--- config.mk ---
export PLATFORM = asap7
export DESIGN_NAME = store_buffer_flat
export DESIGN_NICKNAME = d
export VERILOG_FILES = /design/src/rtl/store_buffer_if.sv /design/src/rtl/store_buffer.sv /design/src/flat_wrapper.sv
export SDC_FILE = /design/constraint.sdc
export NUM_CORES = 1
export LEC_CHECK = 0
export ABC_CLOCK_PERIOD_IN_PS = 800
export BUFFER_PORTS_ARGS = -buffer_cell BUFx2_ASAP7_75t_R
export CELL_PAD_IN_SITES_DETAIL_PLACEMENT = 1
export CELL_PAD_IN_SITES_GLOBAL_PLACEMENT = 2
export CORE_ASPECT_RATIO = 0.75
export CORE_MARGIN = 0.75
export CORE_UTILIZATION = 42
export CORNER = BC
export CTS_CLUSTER_SIZE = 12
export DETAILED_ROUTE_END_ITERATION = 7
export GPL_TIMING_DRIVEN = 1
export PLACE_DENSITY = 0.95
export SLEW_MARGIN = 15
export SYNTH_ARGS = -nofsm -noshare
export SYNTH_HDL_FRONTEND = slang
export SYNTH_SLANG_ARGS = --single-unit
--- constraint.sdc ---
# times in ps, capacitances in fF
create_clock -name clk -period 800 [get_ports clk]
set_input_delay 120 -clock clk [delete_from_list [all_inputs] [get_ports clk]]
set_output_delay 120 -clock clk [all_outputs]
set_load 2 [all_outputs]
--- src/rtl/store_buffer_if.sv ---
// CPU-side and data-memory-side signals of the store buffer.
// The store buffer takes the slave view; the CPU/memory environment takes the master view.
interface store_buffer_if;
    logic [31:0] Address;
    logic [31:0] Write_Data;
    logic        Mem_Read;
    logic        Mem_Write;
    logic [31:0] Read_Data;
    logic        Stall;
    logic        Empty;
    logic [31:0] mem_Address;
    logic [31:0] mem_Write_Data;
    logic        mem_Mem_Read;
    logic        mem_Mem_Write;
    logic [31:0] mem_Read_Data;

    // Store handshake: Mem_Write (with Mem_Read low) is valid, !Stall is ready;
    // a store is accepted on the rising edge where both hold.
    modport slave (
        input  Address, Write_Data, Mem_Read, Mem_Write, mem_Read_Data,
        output Read_Data, Stall, Empty, mem_Address, mem_Write_Data,
        output mem_Mem_Read, mem_Mem_Write
    );

    modport master (
        output Address, Write_Data, Mem_Read, Mem_Write, mem_Read_Data,
        input  Read_Data, Stall, Empty, mem_Address, mem_Write_Data,
        input  mem_Mem_Read, mem_Mem_Write
    );
endinterface

--- src/rtl/store_buffer.sv ---
// Write buffer between CPU and data memory: stores queue in a FIFO and drain on
// cycles without a load; loads bypass the queue and forward from the youngest match.
module store_buffer #(
    parameter int DEPTH = 4
) (
    input logic           clk,
    input logic           rst_n,
    store_buffer_if.slave bus
);
    localparam int PW = (DEPTH > 1) ? $clog2(DEPTH) : 1;
    localparam int CW = PW + 1;
    localparam logic [CW-1:0] FULL = CW'(DEPTH);

    logic [29:0]      idx_q  [DEPTH];
    logic [31:0]      data_q [DEPTH];
    logic [DEPTH-1:0] vld_q;
    logic [PW-1:0]    head_q;
    logic [PW-1:0]    tail_q;
    logic [CW-1:0]    count_q;

    logic          is_store;
    logic          push;
    logic          pop;
    logic          hit;
    logic [31:0]   fwd_data;
    logic [PW-1:0] slot;

    // A load owns the memory port for the cycle, so it blocks both push and pop.
    assign is_store  = bus.Mem_Write && !bus.Mem_Read;
    assign push      = is_store && (count_q != FULL);
    assign pop       = !bus.Mem_Read && (count_q != '0);
    assign bus.Stall = is_store && (count_q == FULL);
    assign bus.Empty = (count_q == '0);

    // Walk oldest to youngest so the last match wins.
    always_comb begin
        hit      = 1'b0;
        fwd_data = '0;
        slot     = '0;
        for (int i = 0; i < DEPTH; i++) begin
            slot = head_q + PW'(i);
            if (vld_q[slot] && (idx_q[slot] == bus.Address[31:2])) begin
                hit      = 1'b1;
                fwd_data = data_q[slot];
            end
        end
    end

    always_comb begin
        bus.mem_Address    = '0;
        bus.mem_Write_Data = '0;
        bus.mem_Mem_Read   = 1'b0;
        bus.mem_Mem_Write  = 1'b0;
        bus.Read_Data      = '0;
        if (bus.Mem_Read) begin
            bus.mem_Address  = bus.Address;
            bus.mem_Mem_Read = 1'b1;
            bus.Read_Data    = hit ? fwd_data : bus.mem_Read_Data;
        end else if (count_q != '0) begin
            bus.mem_Address    = {idx_q[head_q], 2'b00};
            bus.mem_Write_Data = data_q[head_q];
            bus.mem_Mem_Write  = 1'b1;
        end
    end

    always_ff @(posedge clk or negedge rst_n) begin
        if (!rst_n) begin
            vld_q   <= '0;
            head_q  <= '0;
            tail_q  <= '0;
            count_q <= '0;
        end else begin
            if (pop) begin
                vld_q[head_q] <= 1'b0;
                head_q        <= head_q + PW'(1);
            end
            if (push) begin
                vld_q[tail_q] <= 1'b1;
                tail_q        <= tail_q + PW'(1);
            end
            case ({push, pop})
                2'b10:   count_q <= count_q + CW'(1);
                2'b01:   count_q <= count_q - CW'(1);
                default: count_q <= count_q;
            endcase
        end
    end

    // Payload needs no reset: the valid bits alone decide what is live.
    always_ff @(posedge clk) begin
        if (push) begin
            idx_q[tail_q]  <= bus.Address[31:2];
            data_q[tail_q] <= bus.Write_Data;
        end
    end
endmodule

--- src/flat_wrapper.sv ---
// flat-port wrapper written by rule: the top's interface ports become plain ports
module store_buffer_flat 
#(
    parameter int DEPTH = 4
)
  (clk, rst_n, bus_Address, bus_Write_Data, bus_Mem_Read, bus_Mem_Write, bus_mem_Read_Data, bus_Read_Data, bus_Stall, bus_Empty, bus_mem_Address, bus_mem_Write_Data, bus_mem_Mem_Read, bus_mem_Mem_Write);
  store_buffer_if bus_i ();
  input logic clk;
  input logic rst_n;
  input wire logic [$bits(bus_i.Address)-1:0] bus_Address;
  input wire logic [$bits(bus_i.Write_Data)-1:0] bus_Write_Data;
  input wire logic [$bits(bus_i.Mem_Read)-1:0] bus_Mem_Read;
  input wire logic [$bits(bus_i.Mem_Write)-1:0] bus_Mem_Write;
  input wire logic [$bits(bus_i.mem_Read_Data)-1:0] bus_mem_Read_Data;
  output wire logic [$bits(bus_i.Read_Data)-1:0] bus_Read_Data;
  output wire logic [$bits(bus_i.Stall)-1:0] bus_Stall;
  output wire logic [$bits(bus_i.Empty)-1:0] bus_Empty;
  output wire logic [$bits(bus_i.mem_Address)-1:0] bus_mem_Address;
  output wire logic [$bits(bus_i.mem_Write_Data)-1:0] bus_mem_Write_Data;
  output wire logic [$bits(bus_i.mem_Mem_Read)-1:0] bus_mem_Mem_Read;
  output wire logic [$bits(bus_i.mem_Mem_Write)-1:0] bus_mem_Mem_Write;
  assign bus_i.Address = bus_Address;
  assign bus_i.Write_Data = bus_Write_Data;
  assign bus_i.Mem_Read = bus_Mem_Read;
  assign bus_i.Mem_Write = bus_Mem_Write;
  assign bus_i.mem_Read_Data = bus_mem_Read_Data;
  assign bus_Read_Data = bus_i.Read_Data;
  assign bus_Stall = bus_i.Stall;
  assign bus_Empty = bus_i.Empty;
  assign bus_mem_Address = bus_i.mem_Address;
  assign bus_mem_Write_Data = bus_i.mem_Write_Data;
  assign bus_mem_Mem_Read = bus_i.mem_Mem_Read;
  assign bus_mem_Mem_Write = bus_i.mem_Mem_Write;
  store_buffer #(.DEPTH(DEPTH)) u_core (.clk(clk), .rst_n(rst_n), .bus(bus_i));
endmodule
==> flow_summary.yaml, run 1 <==
cts:
  clock_latency_ps: 71
  h-tree-depth: 1
  cts.sinks: 259
  cts_tree: "done"
  cts_setup_buffers: 0
  clk_pin_slew_ps: 10
  cts_buffer_depth: 3
  cts_resized: 0
  hold_buffers: 0
  cts_root_buffer: "BUFx8"
  cts_made_buffers: 25
place:
  dp.cells: 2834
  pre_cts_slack_ps: 127
  postPlaceCellArea_um2: 307
  portBuffers: 199
  hpwlAfterDp_um: 5940
  gp_congestion: 0.664
timing:
  finalWorstSetupSlack_ps: 24.4
  finalHoldViolations: 0
  setup_viol: 0
  skew_ps: 7.87
  period_share_pct: 97.0
  max_freq_mhz: 1290
  setup_tns_ps: 0
  worst_pin_slew_ps: 311
  period_minus_slack_ps: 776
  rsz0062_at_grt: "false"
  finalMaxSlewViolations: 0
  relSlewSlack_pct: 2.73
critical_path:
  critical_path_class: "reg -> out"
  crit_top_cell: "OR5x1"
  slowest_delay_ps: 95
  worst_path_max_delay_cell: "DFFASRHQNx1"
  arrival_ps: 656
  worstSetupStartpointType: "register"
  crit_chain: "INVx5 -> AO21x2 -> AO32x1 -> OR5x1 -> OR4x1 -> OR5x1 -> OR5x1 -> AND5x1 -> AO22x1 -> AO21x2 -> BUFx2"
  cp_max_fo: 116
  end_kind: "output pin"
  cp.required_ps: 680
finish:
  areaGrowthSynthToFinish_pct: 4.65
  mostFrequentLayoutCells: "547 x AO21x1, 289 x AND2x2, 277 x NOR2x1"
  nFillCells: 4647
  layout.nets: 2748
  final_area_um2: 315
  final_common_cell: "AO21x1"
  stdcell_count: 2864
  drive_above_1_share_pct: 34.3
  diodes: 0
power_and_ir_drop:
  power_w: 0.00509
  power_density_nw_per_um2: 16200
  max-vdd-ir-drop_mv: 4.36
  leakagePower_nw: 196
drt:
  wirelength_um: 8390
  num_vias: 24293
  wl_m2_um: 3280
  wl_m3_um: 3960
  antenna_left: 0
  viasPerCell: 8.48
  drt_iter0_drc: 575
  routedWlPerCell_um: 2.93
  dr_wl_m4_um: 866
  drc: 0
  first_pass_iters: 4
global_route:
  grt_start_max_net_pins: 127
  grt_pass1_vias: 21925
  grt_pass1_wl_um: 12400
  grt_usage_pct: 12.2
  grt-ovfl-total: 0
min_path:
  hp-class: "reg -> reg"
floorplan:
  die_area_um2: 800
  rows: 85
  die_y_um: 24.7
  start_util_pct: 42.5
  pin_count: 200
  core_area_um2: 709
  die_x_um: 32.4
job:
  maxCapViolCount: 0
logic_synthesis:
  avgSynthCellArea_um2: 0.114
  syn_area_um2: 301
  yosysSeqAreaShare_pct: 25.4
  synth_cells: 2634
  ys_ff_latch: 259
  dominantRegCellSynth: "DFFHQNx1"
  async_reset_ff_share_pct: 4.25
  synth_warnings: 1
  ys_types: 38
outcome:
  status: "completed"
logic make-up after synthesis:
group / share of synthesized area [%]
simple gates: 25.4
buf+inv: 7.98
compound gates: 35.7
flops: 25.4
other cells: 0.0145
xor+xnor: 5.49
where the power goes:
| group | internal (W) | switching (W) | total (W) |
|---|---|---|---|
| combinational | 0.00174 | 0.00166 | 0.00340 |
| sequential | 0.000951 | 0.000251 | 0.00120 |
| clock | 0.000291 | 0.000199 | 0.000490 |
cell type report:
class	instances	area (um^2)	area share, %
Tie cell	11	0.481	0.153
Clock buffer	30	8.31	2.64
Inverter	129	5.73	1.82
Multi-Input combinational cell	2000	201	63.8
Timing Repair Buffer	222	16.9	5.37
Tap cell	213	6.21	1.97
Sequential cell	259	76.5	24.3
cells in the mapped netlist (4+ instances only):
library cell,instances,area (um^2)
BUFx2,232,16.9
AO221x1,39,5.69
OA21x2,102,10.4
OA211x2,97,11.3
DFFHQNx1,248,72.3
AO211x2,6,1.40
AO32x1,12,1.40
XOR2x2,17,2.73
AOI21x1,83,9.68
OAI21x1,23,2.68
NOR3x1,8,1.28
OR2x2,16,1.40
OAI22x1,6,0.875
AO22x1,78,10.2
XNOR2x2,86,13.8
AND3x1,27,2.36
BUFx3,8,0.700
AO21x1,547,47.9
NAND2x1,165,14.4
BUFx6f,5,0.729
NOR2x1,277,24.2
OR4x1,16,1.63
DFFASRHQNx1,11,4.17
AND2x2,289,25.3
AO21x2,32,3.27
AOI211x1,7,1.22
OR5x1,19,2.22
AOI22x1,4,0.583
OR3x1,33,2.89
INVx1,128,5.60
worst paths after layout:
path / to / depth (start not counted) / start / slack, ps
max in group asynchronous: u_core.vld_q[2]$_DFF_PN0_ / 1 / rst_n / 731
worst min-delay path: u_core.vld_q[2]$_DFF_PN0_ / 1 / u_core.vld_q[2]$_DFF_PN0_ / 44
worst max-delay path: bus_Read_Data[22] / 11 / u_core.head_q[0]$_DFFE_PN0P_ / 24
worst min register to register: u_core.vld_q[2]$_DFF_PN0_ / 1 / u_core.vld_q[2]$_DFF_PN0_ / 44
min in group asynchronous: u_core.count_q[0]$_DFFE_PN0P_ / 1 / rst_n / 50
worst max register to register: u_core.vld_q[3]$_DFF_PN0_ / 5 / u_core.head_q[0]$_DFFE_PN0P_ / 455
critical path: cells and delay by family, from the launching register on:
kind	cells	cell delay [ps]
flip-flops	1	95
AND/OR/NAND/NOR	5	204
buffers and inverters	2	95
AO/OA/AOI/OAI	4	130
stage by stage:
step	util, %	hold slack, ps
floorplan	-	40.7
global placement	43.3	42.9
detailed placement	43.3	43.7
CTS	44.4	43.9
global route	44.4	45.7
finish	44.4	44.1
per-layer routing:
metal  up-vias  part of all wire [%]  GRT usage, %
M1        9061                     -             -
M2       13545                    39          29.1
M3        1401                    47          24.4
M4         274                    10          3.29
M5           6                   3.2          2.33
M6           6                 0.072        0.0871
M7           -                 0.048        0.0278
state kept, by name, indices dropped and copies added (netlist names):
register	cells
u_core.head_q	2
u_core.vld_q	4
u_core.tail_q	2
u_core.data_q	128
u_core.idx_q	120
u_core.count_q	3
(Power assumes the default switching activity.)
==> inputs of run 2 (changes only) <==
--- a/config.mk
+++ b/config.mk
@@ -16,8 +16,7 @@
 export CTS_CLUSTER_SIZE = 12
 export DETAILED_ROUTE_END_ITERATION = 7
 export GPL_TIMING_DRIVEN = 1
-export PLACE_DENSITY = 0.95
-export SLEW_MARGIN = 15
+export PLACE_DENSITY_LB_ADDON = 0.25
 export SYNTH_ARGS = -nofsm -noshare
 export SYNTH_HDL_FRONTEND = slang
 export SYNTH_SLANG_ARGS = --single-unit
==> run 2 against run 1 <==
Compared with the run above:
- the flow now finishes with violations (slew limit)
- worst setup slack improved by 42 ps
- critical endpoint is now bus_Read_Data[26]
- hold slack improved by 0.53 ps
- first-iteration DRC count down 6.1%
- utilization barely moved
- via count down 1.5%
- final cell count hardly changed
- clock-buffer cell count decreased by 1
- routed wire length up 2.1%
- cell area about the same
==> flow_summary.yaml, run 2 (synthesized netlist as in run 1, its figures left out) <==
place:
  portBuffers: 199
  gp_congestion: 0.613
  postPlaceCellArea_um2: 307
  hpwlAfterDp_um: 6050
cts:
  clk_pin_slew_ps: 10
  hold_buffers: 0
  cts_resized: 0
  h-tree-depth: 1
  cts_buffer_depth: 3
  cts.sinks: 259
  cts_made_buffers: 25
  clock_latency_ps: 75
  cts_tree: "done"
  cts_root_buffer: "BUFx8"
  cts_setup_buffers: 0
timing:
  skew_ps: 8.36
  setup_viol: 0
  finalHoldViolations: 0
  setup_tns_ps: 0
  finalHoldWorstSlack_ps: 44.7
  rsz0062_at_grt: "false"
  relSlewSlack_pct: -0.921
  period_share_pct: 91.7
  finalMaxSlewViolations: 20
  max_freq_mhz: 1360
  worst_pin_slew_ps: 323
  period_minus_slack_ps: 733
critical_path:
  end_kind: "output pin"
  rrSetupSlack_ps: 460
  arrival_ps: 613
  worst_path_max_delay_cell: "OA211x2"
  worstSetupStartpointType: "register"
  cp_max_fo: 120
  crit_chain: "BUFx6f -> BUFx6f -> OA211x2 -> AO21x1 -> XNOR2x2 -> AO21x1 -> OR4x1 -> NOR3x2 -> BUFx6f -> AO221x1 -> AO21x2 -> BUFx2"
  crit_top_cell: "BUFx6f"
  critical_path_class: "reg -> out"
  cp.required_ps: 680
  slowest_delay_ps: 61
finish:
  final_area_um2: 315
  largest_reg_flops: 128
  final_common_cell: "AO21x1"
  seq_area_um2: 76.5
  reg_top3: "u_core.data_q x128, u_core.idx_q x120, u_core.vld_q x4"
  mostFrequentLayoutCells: "547 x AO21x1, 289 x AND2x2, 277 x NOR2x1"
  nFillCells: 4763
  layout.nets: 2747
  multiInputGateArea_um2: 201
  diodes: 0
  areaGrowthSynthToFinish_pct: 4.70
  largest_register: "u_core.data_q"
  drive_above_1_share_pct: 34.3
outcome:
  violations: "slew limit"
  status: "finished, violations left"
power_and_ir_drop:
  leakagePower_nw: 196
  p_int_w: 0.00300
  power_frac_comb_pct: 67.0
  p_sw_w: 0.00211
  swShare_pct: 41.3
  seqPwrFrac_pct: 23.3
  clkPwrFrac_pct: 9.7
  max-vdd-ir-drop_mv: 7.63
  power_density_nw_per_um2: 16200
drt:
  dr_wl_m4_um: 818
  wl_m3_um: 4020
  routedWlPerCell_um: 2.99
  drt_iter0_drc: 540
  antenna_left: 0
  wl_m2_um: 3500
  drc: 0
  wirelength_um: 8560
  first_pass_iters: 4
  viasPerCell: 8.36
  num_vias: 23937
global_route:
  grt_pass1_vias: 21854
  grt_pass1_wl_um: 12600
  grt-ovfl-total: 0
  grt_usage_pct: 12.6
  grt_start_max_net_pins: 129
job:
  maxCapViolCount: 0
floorplan:
  die_y_um: 24.7
  core_area_um2: 709
  pin_count: 200
  die_x_um: 32.4
  rows: 85
  die_area_um2: 800
  start_util_pct: 42.5
min_path:
  hp-class: "reg -> reg"
[run 2: worst max-delay path, delay by kind of cell (launching register included)]
family                 cells  cell delay (ps)
flip-flops                 1               50
AO/OA/AOI/OAI              5              149
AND/OR/NAND/NOR            2               71
buffers and inverters      4              120
XOR/XNOR                   1               22
[run 2: final cells by class]
type | instances | area share [%]
multi-input combinational | 2000 | 63.7
sequential | 259 | 24.3
timing repair buffer | 221 | 5.40
clock buffer | 29 | 2.61
tap | 213 | 1.97
inverter | 129 | 1.82
tie | 11 | 0.153
clock inverter | 1 | 0.0463
[run 2: per-layer routing]
| metal | share of wire (%) | up-vias | track usage [%] |
|---|---|---|---|
| M7 | 0 | - | 0 |
| M6 | 0.082 | 0 | 0 |
| M5 | 2.5 | 2 | 1.94 |
| M4 | 9.6 | 223 | 3.64 |
| M3 | 47 | 1291 | 25.0 |
| M2 | 41 | 13362 | 30.4 |
| M1 | - | 9059 | - |
[run 2: path summary, 6_finish.rpt]
| kind | end | cells past startpoint | startpoint |
|---|---|---|---|
| min in group asynchronous | u_core.count_q[0]$_DFFE_PN0P_ | 1 | rst_n |
| max in group asynchronous | u_core.vld_q[0]$_DFF_PN0_ | 1 | rst_n |
| worst max-delay path | bus_Read_Data[26] | 12 | u_core.head_q[1]$_DFFE_PN0P_ |
| worst max register to register | u_core.idx_q[1][28]$_DFFE_PP_ | 6 | u_core.count_q[0]$_DFFE_PN0P_ |
| worst min-delay path | u_core.vld_q[0]$_DFF_PN0_ | 1 | u_core.vld_q[0]$_DFF_PN0_ |
| worst min register to register | u_core.vld_q[0]$_DFF_PN0_ | 1 | u_core.vld_q[0]$_DFF_PN0_ |
[run 2: power groups by stage]
stage | Clock [W] | Sequential [W] | Combinational [W]
4_1_cts | 0.000499 | 0.00119 | 0.00337
3_5_place_dp | 0 | 0.00121 | 0.00336
2_1_floorplan | 0 | 0.00118 | 0.00295
6_report | 0.000494 | 0.00119 | 0.00343
3_3_place_gp | 0 | 0.00120 | 0.00334
5_1_grt | 0.000517 | 0.00121 | 0.00355
[run 2: metrics by stage]
stage	utilization (%)	setup slack [ps]	cells	power (W)
global placement	43.3	189	2833	0.00454
detailed placement	43.3	179	2833	0.00457
global route	44.5	68.4	2863	0.00527
CTS	44.5	98.9	2863	0.00507
floorplan	-	298	2644	0.00413
finish	44.5	66.5	2863	0.00511
==> inputs of run 3 (changes only) <==
--- a/config.mk
+++ b/config.mk
@@ -10,7 +10,6 @@
 export CELL_PAD_IN_SITES_DETAIL_PLACEMENT = 1
 export CELL_PAD_IN_SITES_GLOBAL_PLACEMENT = 2
 export CORE_ASPECT_RATIO = 0.75
-export CORE_MARGIN = 0.75
 export CORE_UTILIZATION = 42
 export CORNER = BC
 export CTS_CLUSTER_SIZE = 12
==> run 3 against run 2 <==
Compared with the run above:
- the flow now finishes without violations
- cell area rose by 0.65%
- critical path depth is 3 higher
- non-clock buffer count grew 4
- first-iteration DRC count up 14%
- sequential power barely moved
- maximum frequency is 3.3% lower
- clock-buffer cell count rose by 3
- global-route usage shrank 0.41 points
- hold slack got worse by 1.2 ps
- flip-flop and latch count did not move
- clock power increased by 1%
- worst setup slack worse by 25 ps
- largest power group unchanged
==> flow_summary.yaml, run 3 (synthesized netlist as in run 1, its figures left out) <==
floorplan:
  die_x_um: 32.9
  core_area_um2: 708
  die_y_um: 25.2
  die_area_um2: 829
  start_util_pct: 42.5
  pin_count: 200
  rows: 85
cts:
  clock_latency_ps: 76
  cts_tree: "done"
  hold_buffers: 0
  cts_buffer_depth: 3
  cts.sinks: 259
  h-tree-depth: 1
  cts_root_buffer: "BUFx8"
  cts_made_buffers: 25
  clk_pin_slew_ps: 10
global_route:
  grt_pass1_wl_um: 12700
  grt_usage_pct: 12.2
  grt-ovfl-total: 0
  grt_start_max_net_pins: 369
  grt_pass1_vias: 22044
power_and_ir_drop:
  leakagePower_nw: 198
  clkPwrFrac_pct: 9.8
  max-vdd-ir-drop_mv: 6.06
  p_sw_w: 0.00211
  power_frac_comb_pct: 66.9
  p_int_w: 0.00300
  power_density_nw_per_um2: 16100
  swShare_pct: 41.3
  seqPwrFrac_pct: 23.3
  power_w: 0.00511
finish:
  largest_register: "u_core.data_q"
  multiInputGateArea_um2: 201
  seq_area_um2: 76.5
  reg_top3: "u_core.data_q x128, u_core.idx_q x120, u_core.vld_q x4"
  diodes: 0
  areaGrowthSynthToFinish_pct: 5.39
  nFillCells: 4755
  final_common_cell: "AO21x1"
  drive_above_1_share_pct: 34.5
  mostFrequentLayoutCells: "547 x AO21x1, 288 x AND2x2, 276 x NOR2x1"
  layout.nets: 2753
  largest_reg_flops: 128
  final_area_um2: 317
critical_path:
  slowest_delay_ps: 50
  cp_max_fo: 127
  cp.required_ps: 680
  cp_num_buf_inv: 5
  cp_top_family: "simple AND/OR/NAND/NOR gates"
  end_kind: "output pin"
  worst_path_max_delay_cell: "DFFASRHQNx1"
  crit_chain: "BUFx24 -> BUFx16f -> AND2x4 -> AO21x1 -> XNOR2x2 -> AND3x1 -> OA21x2 -> AND5x1 -> AND5x1 -> BUFx3 -> NOR2x1 -> BUFx3 -> AO221x1 -> AO21x2 -> BUFx2"
  arrival_ps: 639
  rrSetupSlack_ps: 471
  critical_path_class: "reg -> out"
  worstSetupStartpointType: "register"
job:
  maxCapViolCount: 0
timing:
  rsz0062_at_grt: "false"
  period_minus_slack_ps: 759
  finalHoldViolations: 0
  setup_tns_ps: 0
  skew_ps: 9.99
  setup_viol: 0
  worst_pin_slew_ps: 313
  max_freq_mhz: 1320
  finalMaxSlewViolations: 0
  period_share_pct: 94.8
  relSlewSlack_pct: 2.10
drt:
  routedWlPerCell_um: 3.06
  antenna_left: 0
  viasPerCell: 8.43
  num_vias: 24211
  drt_iter0_drc: 614
  first_pass_iters: 4
  drc: 0
  wirelength_um: 8780
min_path:
  hp-class: "reg -> reg"
outcome:
  status: "completed"
place:
  gp_congestion: 0.639
  portBuffers: 199
  hpwlAfterDp_um: 6010
  postPlaceCellArea_um2: 307
==> run 3: cell types whose count changed in the layout (fill, tap and decap cells not counted), sizes merged <==
cell	change
AND5	+1
BUF	+7
NAND2	+1
==> run 3: final timing paths <==
kind                                          startpoint                        endpoint  depth (start not counted)
setup / recovery            u_core.head_q[0]$_DFFE_PN0P_               bus_Read_Data[17]                         15
hold / removal                 u_core.vld_q[2]$_DFF_PN0_       u_core.vld_q[2]$_DFF_PN0_                          1
setup reg to reg           u_core.count_q[0]$_DFFE_PN0P_  u_core.data_q[3][24]$_DFFE_PP_                          6
hold reg to reg                u_core.vld_q[2]$_DFF_PN0_       u_core.vld_q[2]$_DFF_PN0_                          1
max in group asynchronous                          rst_n       u_core.vld_q[2]$_DFF_PN0_                          1
min in group asynchronous                          rst_n   u_core.count_q[1]$_DFFE_PN0P_                          1
==> run 3: layout make-up <==
| class | count | share of cell area, % |
|---|---|---|
| clock buffers | 32 | 2.67 |
| multi-input cells | 2002 | 63.5 |
| clock inverters | 1 | 0.0460 |
| flip-flops and latches | 259 | 24.1 |
| well taps | 213 | 1.96 |
| inverters | 129 | 1.81 |
| repair buffers | 225 | 5.77 |
| tie cells | 11 | 0.152 |
==> run 3: per-layer routing <==
metal | wire length (um) | GRT usage (%) | vias up
M7 | 0 | 0 | -
M6 | 0 | 0 | 0
M4 | 752 | 2.91 | 247
M2 | 3630 | 29.8 | 13581
M5 | 261 | 2.23 | 6
M3 | 4130 | 24.1 | 1298
M1 | - | - | 9079
==> run 3: power by group through the flow <==
stage | sequential [W] | clock, W | combinational [W]
global route | 0.00121 | 0.000521 | 0.00355
finish | 0.00119 | 0.000499 | 0.00342
CTS | 0.00120 | 0.000504 | 0.00338
floorplan | 0.00118 | 0 | 0.00295
global placement | 0.00121 | 0 | 0.00333
detailed placement | 0.00121 | 0 | 0.00336
==> run 3: per-stage QoR <==
stage          cells  setup WS [ps]  hold slack, ps  util [%]
3_3_place_gp    2830            163            42.6      43.3
5_1_grt         2872           4.05            42.0      44.8
2_1_floorplan   2644            298            40.7         -
6_report        2872           41.4            43.5      44.8
4_1_cts         2863           71.5            41.8      44.5
3_5_place_dp    2830            158            42.8      43.3
==> run 3: repair_timing <==
action,4_1_cts,5_1_grt
gates resized for setup,0,4
setup buffers,0,4
endpoints found under the setup margin,0,32
==> run 3: worst register-to-register path, stage by stage (launching register included) <==
cell,delay (ps)
DFFASRHQNx1,50
NAND2x1,15
OA211x2,30
AND3x4,50
BUFx3,79
NOR2x1,81
AO21x1,20
